### src/rtl/iob_post_fifo.sv
// iob_post_fifo
//   Posted-write queue between the FSB I/O slave and the IOB bus master.
//   DEPTH entries of {address, data, byte strobes, R/W} are kept in a
//   circular buffer. Writes are acknowledged as soon as they are queued and
//   drained in order. Reads are non-posted: they are accepted only into an
//   empty queue and block further requests until their IOB completion
//   returns on o_rdv. Bus errors on already-acknowledged writes set the
//   sticky o_wberr flag.
//
//   Optional feature: define IOB_POST_MERGE_EN to let a write merge into
//   the tail entry (same address, non-overlapping strobes) instead of
//   consuming a new entry.
//
// Ports
//   i_clk, i_res        clock, asynchronous active-high reset
//   i_reqv .. i_requ    slave request (valid, R/W, word address, data, strobes)
//   o_reqrdy            request accepted at the next edge (qualified by i_reqv)
//   o_rdv/o_rdd/o_rderr read completion pulse, data and bus-error flag
//   o_ioreq .. o_iou    IOB master request and head-entry fields
//   i_ioact             master has taken the request
//   i_iodone/i_ioberr/i_iordd   master cycle finished, error, read data
//   o_wberr, i_berrclr  sticky posted-write error and its clear
//   o_empty/o_full/o_count      registered occupancy status

module iob_post_fifo #(
    parameter int DEPTH = 4,
    parameter int AW    = 23,
    parameter int DW    = 16,
    localparam int CW   = $clog2(DEPTH + 1)
) (
    input  logic          i_clk,
    input  logic          i_res,
    input  logic          i_reqv,
    output logic          o_reqrdy,
    input  logic          i_reqrw,
    input  logic [AW:1]   i_reqa,
    input  logic [DW-1:0] i_reqd,
    input  logic          i_reql,
    input  logic          i_requ,
    output logic          o_rdv,
    output logic [DW-1:0] o_rdd,
    output logic          o_rderr,
    output logic          o_ioreq,
    output logic          o_iorw,
    output logic [AW:1]   o_ioa,
    output logic [DW-1:0] o_iod,
    output logic          o_iol,
    output logic          o_iou,
    input  logic          i_ioact,
    input  logic          i_iodone,
    input  logic          i_ioberr,
    input  logic [DW-1:0] i_iordd,
    output logic          o_wberr,
    input  logic          i_berrclr,
    output logic          o_empty,
    output logic          o_full,
    output logic [CW-1:0] o_count
);

    localparam int PW = (DEPTH > 1) ? $clog2(DEPTH) : 1;
    localparam int HB = DW / 2;

    localparam logic [1:0] S_IDLE = 2'd0;
    localparam logic [1:0] S_REQ  = 2'd1;
    localparam logic [1:0] S_ACT  = 2'd2;

    logic [AW:1]   r_a [DEPTH];
    logic [DW-1:0] r_d [DEPTH];
    logic [DEPTH-1:0] r_l, r_u, r_rw;

    logic [PW-1:0] r_wp, r_rp;
    logic [CW-1:0] r_count;
    logic          r_empty, r_full;
    logic          r_rdpend;
    logic          r_rdv, r_rderr, r_wberr;
    logic [DW-1:0] r_rdd;
    logic [1:0]    r_state;

    logic          w_merge, w_accept, w_push, w_pop, w_head_rw;
    logic [CW-1:0] w_count_nxt;

`ifdef IOB_POST_MERGE_EN
    logic [PW-1:0] w_tail;
    logic          w_tail_busy;

    assign w_tail      = r_wp - 1'b1;
    // The tail is frozen once the master has been offered it as the head.
    assign w_tail_busy = (w_tail == r_rp) && (r_state != S_IDLE);
    assign w_merge     = !r_empty && !i_reqrw && !r_rw[w_tail] && !w_tail_busy
                         && (i_reqa == r_a[w_tail])
                         && !(i_reql && r_l[w_tail]) && !(i_requ && r_u[w_tail]);
`else
    assign w_merge = 1'b0;
`endif

    // Reads only enter an empty queue so they can never overtake posted writes.
    assign o_reqrdy  = i_reqv && !r_rdpend && (i_reqrw ? r_empty : (!r_full || w_merge));
    assign w_accept  = o_reqrdy;
    assign w_push    = w_accept && !w_merge;
    assign w_pop     = (r_state == S_ACT) && i_iodone;
    assign w_head_rw = r_rw[r_rp];

    always_comb begin
        w_count_nxt = r_count;
        if (w_push && !w_pop)
            w_count_nxt = r_count + 1'b1;
        else if (!w_push && w_pop)
            w_count_nxt = r_count - 1'b1;
    end

    always_ff @(posedge i_clk or posedge i_res) begin
        if (i_res) begin
            for (int i = 0; i < DEPTH; i++) begin
                r_a[i] <= '0;
                r_d[i] <= '0;
            end
            r_l  <= '0;
            r_u  <= '0;
            r_rw <= '0;
        end else begin
            if (w_push) begin
                r_a[r_wp]  <= i_reqa;
                r_d[r_wp]  <= i_reqd;
                r_l[r_wp]  <= i_reql;
                r_u[r_wp]  <= i_requ;
                r_rw[r_wp] <= i_reqrw;
            end
`ifdef IOB_POST_MERGE_EN
            if (w_accept && w_merge) begin
                if (i_reql) r_d[w_tail][HB-1:0]  <= i_reqd[HB-1:0];
                if (i_requ) r_d[w_tail][DW-1:HB] <= i_reqd[DW-1:HB];
                r_l[w_tail] <= r_l[w_tail] | i_reql;
                r_u[w_tail] <= r_u[w_tail] | i_requ;
            end
`endif
        end
    end

    always_ff @(posedge i_clk or posedge i_res) begin
        if (i_res) begin
            r_wp     <= '0;
            r_rp     <= '0;
            r_count  <= '0;
            r_empty  <= 1'b1;
            r_full   <= 1'b0;
            r_rdpend <= 1'b0;
            r_rdv    <= 1'b0;
            r_rdd    <= '0;
            r_rderr  <= 1'b0;
            r_wberr  <= 1'b0;
            r_state  <= S_IDLE;
        end else begin
            // Pointers wrap silently: DEPTH is a power of two.
            if (w_push) r_wp <= r_wp + 1'b1;
            if (w_pop)  r_rp <= r_rp + 1'b1;
            r_count <= w_count_nxt;
            r_empty <= (w_count_nxt == '0);
            r_full  <= (w_count_nxt == CW'(DEPTH));

            r_rdv <= w_pop && w_head_rw;
            if (w_pop && w_head_rw) begin
                r_rdd    <= i_iordd;
                r_rderr  <= i_ioberr;
                r_rdpend <= 1'b0;
            end else if (w_accept && i_reqrw) begin
                r_rdpend <= 1'b1;
            end

            // A new error wins over a simultaneous clear.
            if (w_pop && !w_head_rw && i_ioberr)
                r_wberr <= 1'b1;
            else if (i_berrclr)
                r_wberr <= 1'b0;

            case (r_state)
                S_IDLE:  if (!r_empty) r_state <= S_REQ;
                S_REQ:   if (i_ioact)  r_state <= S_ACT;
                S_ACT:   if (i_iodone) r_state <= S_IDLE;
                default: r_state <= S_IDLE;
            endcase
        end
    end

    assign o_ioreq = (r_state == S_REQ);
    assign o_iorw  = r_rw[r_rp];
    assign o_ioa   = r_a[r_rp];
    assign o_iod   = r_d[r_rp];
    assign o_iol   = r_l[r_rp];
    assign o_iou   = r_u[r_rp];
    assign o_rdv   = r_rdv;
    assign o_rdd   = r_rdd;
    assign o_rderr = r_rderr;
    assign o_wberr = r_wberr;
    assign o_empty = r_empty;
    assign o_full  = r_full;
    assign o_count = r_count;

endmodule

### config.mk
export PLATFORM = ihp-sg13g2
export DESIGN_NAME = iob_post_fifo
export DESIGN_NICKNAME = d
export VERILOG_FILES = /design/src/rtl/iob_post_fifo.sv
export SDC_FILE = /design/constraint.sdc
export NUM_CORES = 1
export LEC_CHECK = 0
export BUFFER_PORTS_ARGS = -buffer_cell sg13g2_buf_2
export CAP_MARGIN = 20
export CORE_ASPECT_RATIO = 1.1
export CORE_MARGIN = 22
export CORE_UTILIZATION = 36
export DETAILED_ROUTE_END_ITERATION = 8
export GPL_TIMING_DRIVEN = 0
export MAX_ROUTING_LAYER = Metal4
export PLACE_DENSITY = 0.59
export SLEW_MARGIN = 20
export SYNTH_ARGS = -nofsm -noshare
export SYNTH_HDL_FRONTEND = slang
export SYNTH_SLANG_ARGS = --single-unit
export TNS_END_PERCENT = 100
### constraint.sdc
create_clock -name i_clk -period 5.2 [get_ports i_clk]
set_input_delay 0.26 -clock i_clk [delete_from_list [all_inputs] [get_ports i_clk]]
set_output_delay 0.26 -clock i_clk [all_outputs]
set_load 0.05 [all_outputs]
Word level (Yosys, flattened, before mapping) --
Cells that the tools add are included.
Word-level totals: register bits 199, output and inout port bits 68
Operators by class: $lt $le $gt $ge 6, reductions and logical operators 21, $add $sub $neg 4, equality and inequality tests 6, bitwise operators 2, muxes and demuxes 34
Operator list (count):
- $bwmux W92 | 1
- $mux W23 | 3
- $bwmux W64 | 1
- $mux W16 | 3
- $bmux W23 S2 | 1
- $demux W23 S2 | 1
- $bmux W16 S2 | 1
- $demux W16 S2 | 1
- $bwmux W4 | 3
- $logic_and A1 B1 Y1 | 11
- $mux W1 | 9
- $bmux W1 S2 | 3
- $ge A3 B3 Y1 const B | 2
- $lt A2 B3 Y1 const B | 2
- $mux W2 | 3
- $mux W3 | 2
- $not A2 Y3 | 2
- $pmux W2 S3 | 1
- $logic_not A1 Y1 | 5
- $add A2 B1 Y2 const B | 2
- $ne A2 B2 Y1 const B | 2
- $reduce_bool A2 Y1 | 2
- $add A3 B1 Y3 const B | 1
- $eq A3 B3 Y1 const B | 1
- other kinds (10) | 10

Longest topological paths before layout --
Gate-level depths: netlist (run 1).
depth in word-level cells 8, mapped depth 7, depth with buffers taken out 5

Least setup slack after synthesis (run 1) --
OpenSTA, ideal clock, no wires.
kind flip-flop to flip-flop, from register r_full, in the netlist o_full, to register r_a[10] in the netlist's numbering, stages on the path, launching flop included 8, setup slack 3.603 ns, library setup time 0.123 ns, arrival time 1.474 ns, path buffers 2, cell sequence dfrbpq_1 > mux2_2 > nor3_2 > nand2_2 > nor2_2 > buf_8 > buf_16 > mux2_2
Between the ends: longest elaborated chain between the ends 3
RTL lines:
- from (decl) | line 73 | logic r_empty, r_full;
- from (signal assigned) | line 158 | r_full <= (w_count_nxt == CW'(DEPTH));
- $logic_not A1 Y1 | line 97 | assign o_reqrdy = i_reqv && !r_rdpend && (i_reqrw ? r_empty : (!r_full || w_merge));
- $mux W1 | line 97
- $logic_and A1 B1 Y1 | line 97
- via o_reqrdy | line 34 | output logic o_reqrdy,
- to (signal, indexed assignment) | line 122 | r_a[r_wp] <= i_reqa;
- to (decl) | line 67 | logic [AW:1] r_a [DEPTH];
The timed path passes the listed nets, and every way through them passes these cells. A chain may end at the register's enable or synchronous reset.

Final worst setup path (run 1) --
from register r_rp[1], to output o_ioa[21] in the netlist's numbering
Between the ends: longest elaborated chain between the ends 4
RTL lines:
- from (decl) | line 71 | logic [PW-1:0] r_wp, r_rp;
- from (signal assigned) | line 155 | if (w_pop) r_rp <= r_rp + 1'b1;
- $not A2 Y3 (not written as such) | line 186 | assign o_ioa = r_a[r_rp];
- $bmux W23 S2 | line 186
- $mux W23 (not written as such) (2 in series) | line 186
- to (decl) | line 45 | output logic [AW:1] o_ioa,
No other way between the ends. The select of a mux whose other input is x is not followed.

==> results of run 1 <==
-- power by group --
group | internal, mW | switching (mW)
logic | 1.14 | 1.24
clock network | 0.917 | 0.469
registers | 3.07 | 0.249
-- cell families (layout without fill, tap and decap cells) --
group,count (synthesis),in the layout,share of synthesized area [%]
flops,199,199,59.67
simple gates,24,24,1.488
buf+inv,45,293,6.097
compound gates,7,7,0.4326
mux,231,231,31.60
xor+xnor,8,8,0.7107
-- cell usage in the layout, fill, tap and decap left out --
master,count
a21o_1,1
a21oi_1,1
a22oi_1,2
and2_1,2
and3_1,2
buf_1,72
buf_16,32
buf_2,134
buf_4,1
buf_8,37
dfrbpq_1,199
inv_1,16
inv_2,1
mux2_1,115
mux2_2,74
mux4_1,42
nand2_1,4
nand2_2,1
nand2b_1,2
nor2_1,3
nor2_2,2
nor2b_1,1
nor3_1,1
nor3_2,3
nor4_1,2
o21ai_1,3
or2_1,1
xnor2_1,7
xor2_1,1
-- worst max path at each step --
| stage | start | slack (ns) | end |
|---|---|---|---|
| 2_1_floorplan | i_res | 1.36 | o_count[0] |
| 3_3_place_gp | i_res | 0.22 | r_d[51] |
| 3_5_place_dp | i_reqrw | 3.19 | r_u[3] |
| 4_1_cts | r_rp[1] | 2.94 | o_ioa[21] |
| 5_1_grt | r_rp[1] | 2.86 | o_ioa[21] |
| 6_report | r_rp[1] | 3.00 | o_ioa[21] |
-- routing by layer --
metal	vias up	part of all wire (%)	global-route usage [%]
Metal5	-	0	-
Metal3	16	43	10.34
Metal2	2467	56	16.70
Metal1	2591	-	-
Metal4	0	0.31	0
-- worst max-delay path, cell delays in order (launching register included) --
cell      delay (ns)
dfrbpq_1        0.17
buf_1           0.25
buf_1           0.25
buf_1           0.39
mux4_1          0.35
buf_2           0.15
-- registers in the layout, summed over array words and instances, names as in the netlist --
name and count:
r_u 4, r_l 4, o_full 1, o_rdd 16, o_wberr 1, r_d 64
r_rdpend 1, r_state 2, r_rp 2, o_rderr 1, o_count 3, o_empty 1
r_wp 2, o_rdv 1, r_rw 4, r_a 92
-- stage by stage --
stage	worst slack, ns	cells	power [mW]	instance area, um^2
6_report	3.003	762	7.091	19510
3_3_place_gp	0.2194	646	5.704	17540
5_1_grt	2.856	762	7.375	19510
4_1_cts	2.941	762	7.165	19510
2_1_floorplan	1.358	514	5.090	16340
3_5_place_dp	3.188	706	5.764	17970
-- area by class of cell --
type | count | area, um^2 | share of cell area (%)
Inverter | 10 | 56.25 | 0.2882
Timing Repair Buffer | 192 | 1633 | 8.368
Sequential cell | 199 | 9749 | 49.96
Clock inverter | 7 | 38.10 | 0.1953
Clock buffer | 49 | 1504 | 7.708
Buffer | 35 | 939.9 | 4.816
Multi-Input combinational cell | 270 | 5594 | 28.67
==> reports/summary.md, run 1 <==
## STA
- maximum clock frequency: 455.1 MHz
- pins over their slew limit: 0
- count of endpoints failing hold in the final timing report: 0
- total of endpoints with negative setup slack in the final report: 0
- Final min period: 2.197 ns
- number of max-fanout violations in the final report: 1
- worst hold margin: 0.04936 ns
- RSZ-0062 raised after global routing: no
- clock skew: 0.007388 ns
- Least-Margin Pin Slew: 0.5544 ns
- period utilisation layout: 42.26%
- final total negative setup slack: 0 ns
- slew margin rel.: 77.89%

## Setup path
- worst-path maximum fanout: 8
- classification of the worst setup path: register to output pin
- number of cell instances on the worst register-to-register path: 8
- arrival time of data at the critical path endpoint: 1.94 ns
- Critical Path End Type: output pin
- worst r2r src: r_rp[1]
- Worst EP required: 4.94 ns
- endpoint of the worst register-to-register path: o_rdd[7]
- setup slack, reg-to-reg: 3.46 ns
- CP startpoint kind: register

## CTS
- post-cts repair resize count: 0
- H-tree depth: 5
- clock input transition at the sequential cells of the worst setup and hold paths: 0.03 ns
- Root Buffer: buf_8
- number of buffers added by the clock tree synthesis step: 49
- number of buffers on the longest clock path: 3
- TritonCTS clock tree: built
- Clk Latency, worst-skew pair: 0.37 ns
- Post-CTS Setup Bufs: 0
- total of hold buffers inserted after clock tree synthesis: 0
- clock tree sinks: 199

## GRT
- total global-route track usage: 9.126%
- pin count of the biggest net entering global routing: 17
- initial antenna violation count: 0
- via count of the first global-routing pass: 5825
- first-pass GRT wire length: 48.37 mm
- grt total ovfl: 0

## Synth
- Yosys top cell area share: 59.67%
- list of most frequent post-synthesis cells: 199 x dfrbpq_1, 115 x mux2_1, 74 x mux2_2, 42 x mux4_1, 16 x buf_16
- Netlist Area Pre-Place: 16340 um^2
- dominant cell type by area after synthesis: dfrbpq_1
- distinct cell type count of the synthesized netlist: 29
- yosys warns: 1
- number of instances in the synthesized netlist: 514
- most instantiated library cell after synthesis: dfrbpq_1
- flip-flop and latch count after synthesis: 199
- Post-Syn Nets: 579
- main area contributors after synthesis: dfrbpq_1 60%, mux2_1 13%, mux4_1 9.8%, mux2_2 9.0%, buf_16 4.4%
- average footprint of a synthesized cell: 31.79 um^2
- prevailing post-synth register cell: dfrbpq_1
- sequential share of the synthesized area: 59.67%

## Drt
- DRT Pass-1 Iters: 4
- routed length on Metal4: 101 um
- post-detailed-route count of antenna-violating nets: 0
- ratio of routed vias to standard cells: 6.659
- final routed wirelength across all metal layers: 32.62 mm
- vias: 5074
- routed length on Metal2: 18.35 mm
- violation count after the first detailed-routing iteration: 186
- wire length per cell after detailed routing: 42.81 um
- DRC viols: 0
- Metal3 wire len: 14.17 mm

## Run status
- status: complete, but fails checks
- violated checks: max-fanout violations

## Finish
- synth-to-layout area growth: 19.43%
- layout cell share with drive strength beyond 1: 37.40%
- fraction of the core area covered by cells at the end of the flow: 43.84%
- number of filler cells placed in the layout: 2492
- # nets final: 822
- diode insertion count for antenna repair: 0

## Worst hold path
- end point of the worst hold path: r_state[1]
- launch point of the worst hold path: i_iodone
- hold path cells: 2
- min-delay worst type: primary input to register

## Floorplanning
- Vert. Die Dim: 267.4 um
- Well Taps: 0
- area of the die: 66090 um^2
- width of the die: 247.1 um
- num ports: 133
- Starting Density: 36.70%
- number of placement rows: 58
- core outline area: 44510 um^2

## Placement
- IO Port Bufs: 132
- final HPWL from detailed placement: 24.90 mm
- Final GP Congestion: 0.6649

## Power
- Lkg Pwr: 1734 nW
- ratio of total power to cell area: 363.4 nW/um^2
- worst vdd rail ir drop: 0.002945 V

## Flow run
- Maximum Capacitance Violations: 0

Power figures use the tool's default switching activity.
==> run 2, diff against run 1 <==
- PLACE_DENSITY: 0.59 -> 0.62
- clock period: 5.2 -> 1.9 ns (I/O delays scaled with it)
==> run 2 against run 1 <==
Compared with the run above: the flow still finishes with violations (max-fanout violations); final cell count grew 8.5%; flip-flop and latch count is the same; critical path depth grew 5; hold slack gained 0.22 ns; core utilization grew 2.4 points; clock-buffer cell count is the same; non-clock buffer count grew 65.
==> reports/summary.md, run 2 (synthesis results as in run 1) <==
## Finish
- number of filler cells placed in the layout: 2415
- # nets final: 887
- layout cell share with drive strength beyond 1: 35.31%
- register containing the most flip-flops in the final layout: r_a
- most common library cell in the layout ignoring fill and taps: dfrbpq_1
- number of flip-flops under the largest register name: 92
- synth-to-layout area growth: 26.04%
- most frequent cells in the layout: 199 x dfrbpq_1, 138 x buf_2, 115 x mux2_1
- diode insertion count for antenna repair: 0

## STA
- worst hold margin: 0.2677 ns
- clock skew: 0.004933 ns
- Final min period: 1.782 ns
- maximum clock frequency: 561.2 MHz
- Least-Margin Pin Slew: 0.3648 ns
- RSZ-0062 raised after global routing: no
- final total negative setup slack: 0 ns
- number of max-fanout violations in the final report: 1
- period utilisation layout: 93.78%
- total of endpoints with negative setup slack in the final report: 0
- slew margin rel.: 85.45%
- pins over their slew limit: 0
- count of endpoints failing hold in the final timing report: 0

## Floorplanning
- Vert. Die Dim: 267.4 um
- number of placement rows: 58
- core outline area: 44510 um^2
- Well Taps: 0
- area of the die: 66090 um^2
- num ports: 133
- width of the die: 247.1 um
- Starting Density: 36.70%

## GRT
- grt total ovfl: 0
- pin count of the biggest net entering global routing: 17
- total global-route track usage: 9.412%
- first-pass GRT wire length: 50.44 mm
- initial antenna violation count: 0
- via count of the first global-routing pass: 6194

## Drt
- Metal3 wire len: 14.33 mm
- wire length per cell after detailed routing: 40.27 um
- DRT Pass-1 Iters: 4
- DRC viols: 0
- final routed wirelength across all metal layers: 33.30 mm
- post-detailed-route count of antenna-violating nets: 0
- vias: 5275
- routed length on Metal2: 18.85 mm
- ratio of routed vias to standard cells: 6.378
- routed length on Metal4: 125 um
- violation count after the first detailed-routing iteration: 153

## Power
- ratio of total power to cell area: 948.5 nW/um^2
- Lkg Pwr: 1689 nW
- worst vdd rail ir drop: 0.008858 V

## Run status
- violated checks: max-fanout violations
- status: complete, but fails checks

## CTS
- H-tree depth: 5
- Clk Latency, worst-skew pair: 0.37 ns
- Post-CTS Setup Bufs: 0
- TritonCTS clock tree: built
- number of buffers added by the clock tree synthesis step: 49
- clock tree sinks: 199
- clock input transition at the sequential cells of the worst setup and hold paths: 0.03 ns
- Root Buffer: buf_8
- number of buffers on the longest clock path: 3

## Setup path
- crit-path max cell delay: 0.35 ns
- Critical Path End Type: register
- arrival time of data at the critical path endpoint: 2.03 ns
- Worst EP required: 2.15 ns
- worst-path maximum fanout: 8
- critical path cell sequence: dlygate4sd3_1, buf_2, mux2_2, nor3_2, nand2_2, nor2_2, buf_8, buf_16, buf_1, mux2_2
- Most common cell on crit path: mux2_2
- CP max-delay cell: dlygate4sd3_1
- CP startpoint kind: primary input
- classification of the worst setup path: primary input to register

## Flow run
- Maximum Capacitance Violations: 0

## Placement
- Final GP Congestion: 0.6468
- final HPWL from detailed placement: 25.21 mm
- IO Port Bufs: 132

## Worst hold path
- min-delay worst type: register to register

## run 2: cell count changes in the layout (fill, tap and decap cells not counted)
cell           delta
buf_1             -5
buf_4             +2
inv_4             +1
dlygate4sd3_1    +64
inv_1             -1
buf_2             +4
## run 2: per-layer routing
layer | up-vias | part of all wire, % | GRT usage (%)
Metal3 | 30 | 43 | 10.58
Metal4 | 0 | 0.38 | 0
Metal2 | 2521 | 57 | 17.33
Metal5 | - | 0 | -
Metal1 | 2724 | - | -
## run 2: metrics by stage
stage / power, mW / cells / setup WS (ns) / area [um^2] / util (%)
6_report: 19.53 / 827 / 0.1182 / 20590 / 46.26
5_1_grt: 20.33 / 827 / 0.03121 / 20590 / 46.26
4_1_cts: 19.72 / 827 / 0.04613 / 20590 / 46.25
3_5_place_dp: 15.80 / 707 / 0.08639 / 17980 / 40.40
3_3_place_gp: 15.51 / 646 / 0.2877 / 17540 / 39.41
2_1_floorplan: 13.86 / 514 / 0.3031 / 16340 / -
## run 2: what timing repair did
action                                  in CTS  in global routing
gates resized for setup                      7                  1
endpoints found under the hold margin      190                  0
hold buffers                                64                  0
endpoints found under the setup margin      32                  1
## run 2: path summary, 6_finish.rpt
| kind | startpoint | endpoint | slack [ns] | cells past startpoint |
|---|---|---|---|---|
| min in group asynchronous | i_res | r_a[91] | 0.33 | 4 |
| max in group asynchronous | i_res | r_a[62] | 0.66 | 7 |
| worst max-delay path | i_reqrw | r_u[3] | 0.12 | 10 |
| worst min-delay path | r_state[1] | r_state[0] | 0.27 | 1 |
| worst max register to register | o_full | r_u[3] | 0.18 | 8 |
| worst min register to register | r_state[1] | r_state[0] | 0.27 | 1 |
## run 2: worst max-delay path, delay by kind of cell
family | cells | cell delay, ns
buffers and inverters | 5 | 0.96
and+or+nand+nor | 3 | 0.53
muxes | 2 | 0.45
## run 2: cell type report
type,instances,area [um^2],share of cell area [%]
Buffer,35,941.7,4.573
Clock buffer,49,1504,7.304
Clock inverter,7,38.10,0.1850
Inverter,10,61.69,0.2996
Multi-Input combinational cell,270,5594,27.16
Sequential cell,199,9749,47.34
Timing Repair Buffer,257,2705,13.14
## run 2: report_power, final
part / total [mW] / switching [mW] / internal [mW]
Sequential: 9.10 / 0.687 / 8.41
Combinational: 6.63 / 3.42 / 3.21
Clock: 3.80 / 1.29 / 2.51
==> run 3, diff against run 2 <==
- PLACE_DENSITY: 0.62 -> 0.59
- clock period: 1.9 -> 2.06 ns (I/O delays scaled with it)
==> run 3 against run 2 <==
Compared with the run above: the run still ends with max-fanout violations unresolved; sequential share of layout area barely moved; flip-flop and latch count is the same; non-clock buffer count did not move; routed wire length up 0.88%; register-to-register slack better by 0.15 ns; critical path depth down 5; total power is 7.6% lower; cell area barely moved; highest routed layer unchanged; via count increased by 1.0%.
==> reports/summary.md, run 3 (synthesis results as in run 1) <==
## Floorplanning
- Vert. Die Dim: 267.4 um
- number of placement rows: 58
- num ports: 133
- area of the die: 66090 um^2
- Well Taps: 0
- width of the die: 247.1 um
- core outline area: 44510 um^2
- Starting Density: 36.70%

## Power
- power spent charging and discharging nets: 5.003 mW
- Lkg Pwr: 1693 nW
- worst vdd rail ir drop: 0.01076 V
- ratio of total power to cell area: 876.8 nW/um^2
- Seq pwr share: 46.6%
- sw frac: 27.73%
- internal power component: 13.03 mW
- share of total power in combinational logic: 34.0%
- share of total power in the clock network: 19.5%

## Worst hold path
- hold path cells: 1
- end point of the worst hold path: r_state[0]
- min-delay worst type: register to register
- launch point of the worst hold path: r_state[1]

## Finish
- diode insertion count for antenna repair: 0
- most common library cell in the layout ignoring fill and taps: dfrbpq_1
- layout cell share with drive strength beyond 1: 34.95%
- total area of multi-input combinational cells: 5594 um^2
- most frequent cells in the layout: 199 x dfrbpq_1, 137 x buf_2, 115 x mux2_1
- register containing the most flip-flops in the final layout: r_a
- register area: 9749 um^2
- fraction of the core area covered by cells at the end of the flow: 46.22%
- synth-to-layout area growth: 25.92%
- number of flip-flops under the largest register name: 92
- number of filler cells placed in the layout: 2424
- # nets final: 887

## CTS
- Clk Latency, worst-skew pair: 0.37 ns
- number of buffers on the longest clock path: 3
- Root Buffer: buf_8
- number of buffers added by the clock tree synthesis step: 49
- H-tree depth: 5
- clock tree sinks: 199
- TritonCTS clock tree: built
- clock input transition at the sequential cells of the worst setup and hold paths: 0.03 ns

## Flow run
- Maximum Capacitance Violations: 0

## Setup path
- arrival time of data at the critical path endpoint: 1.83 ns
- number of cell instances on the worst register-to-register path: 8
- worst r2r src: r_rp[1]
- CP max-delay cell: buf_1
- Critical Path End Type: output pin
- CP startpoint kind: register
- classification of the worst setup path: register to output pin
- crit-path max cell delay: 0.44 ns
- critical path cell sequence: buf_4, buf_1, buf_1, mux4_1, buf_2
- worst-path maximum fanout: 8
- Worst EP required: 1.96 ns
- endpoint of the worst register-to-register path: o_rdd[2]
- setup slack, reg-to-reg: 0.33 ns
- Most common cell on crit path: buf_1

## GRT
- initial antenna violation count: 0
- grt total ovfl: 0
- via count of the first global-routing pass: 6276
- total global-route track usage: 9.414%
- first-pass GRT wire length: 50.59 mm
- pin count of the biggest net entering global routing: 17

## STA
- total of endpoints with negative setup slack in the final report: 0
- clock skew: 0.006372 ns
- count of endpoints failing hold in the final timing report: 0
- Final min period: 1.933 ns
- period utilisation layout: 93.83%
- pins over their slew limit: 0
- slew margin rel.: 80.28%
- worst hold margin: 0.2743 ns
- maximum clock frequency: 517.4 MHz
- number of max-fanout violations in the final report: 1
- Least-Margin Pin Slew: 0.4944 ns
- RSZ-0062 raised after global routing: no

## Drt
- Metal3 wire len: 14.39 mm
- post-detailed-route count of antenna-violating nets: 0
- final routed wirelength across all metal layers: 33.60 mm
- routed length on Metal4: 253 um
- topmost layer with routed signal wires: Metal4
- routed length on Metal2: 18.96 mm
- violation count after the first detailed-routing iteration: 222
- DRC viols: 0
- vias: 5330
- ratio of routed vias to standard cells: 6.445
- DRT Pass-1 Iters: 4
- wire length per cell after detailed routing: 40.63 um

## Run status
- status: complete, but fails checks
- violated checks: max-fanout violations

## Placement
- final HPWL from detailed placement: 25.41 mm
- Final GP Congestion: 0.6536
- IO Port Bufs: 132

-- run 3: changes by cell type in the layout (fill, tap and decap cells not counted) --
cell and delta:
buf_4 -2, buf_2 -1, buf_1 +3, inv_2 +1, inv_4 -1
-- run 3: cell type report --
cell class	instances	area share, %
buffer	35	4.568
clock buffer	49	7.311
clock inverter	7	0.1852
inverter	10	0.2822
multi-input combinational	270	27.19
sequential	199	47.39
timing repair buffer	257	13.08
-- run 3: through the flow --
step	power, mW	cells	setup TNS, ns	cell area, um^2	worst slack (ns)
3_5_place_dp	14.58	707	0	17980	0.1965
5_1_grt	18.75	827	0	20570	0.003793
4_1_cts	18.21	827	0	20570	0.06031
6_report	18.04	827	0	20570	0.1272
2_1_floorplan	12.81	514	0	16340	0.03604
3_3_place_gp	14.34	646	-105.09	17540	-0.5878
-- run 3: worst max-delay path: cells and delay by family (launching register included) --
kind	cells	cell delay [ns]
multiplexers	1	0.36
flip-flops	1	0.17
buffers and inverters	4	0.92
-- run 3: worst max-delay path by stage --
stage,startpoint,endpoint,slack [ns],cells past startpoint
after floorplan,i_res,o_count[0],0.04,1
after global placement,i_res,o_rdv,-0.59,2
after detailed placement,i_reqrw,r_a[15],0.20,9
after CTS,r_rp[0],o_ioa[1],0.06,5
after global routing,r_rp[0],o_iod[9],0.004,5
final,r_rp[0],o_iod[4],0.13,5
-- run 3: metal layers --
| metal | track usage (%) | vias up |
|---|---|---|
| Metal5 | - | - |
| Metal1 | - | 2726 |
| Metal2 | 17.27 | 2561 |
| Metal4 | 0.06573 | 0 |
| Metal3 | 10.58 | 43 |
-- run 3: timing repair --
item,CTS,global route
hold buffers,64,0
hold endpoints to repair,189,0
gates resized for setup,2,1
setup endpoints to repair,5,1
setup buffers,0,0
-- run 3: power by group through the flow --
stage | clock network [mW] | logic [mW] | registers (mW)
global placement | 0 | 5.98 | 8.36
CTS | 3.56 | 6.24 | 8.41
global route | 3.72 | 6.49 | 8.54
detailed placement | 0 | 6.12 | 8.46
floorplan | 0 | 4.25 | 8.56
finish | 3.51 | 6.13 | 8.40
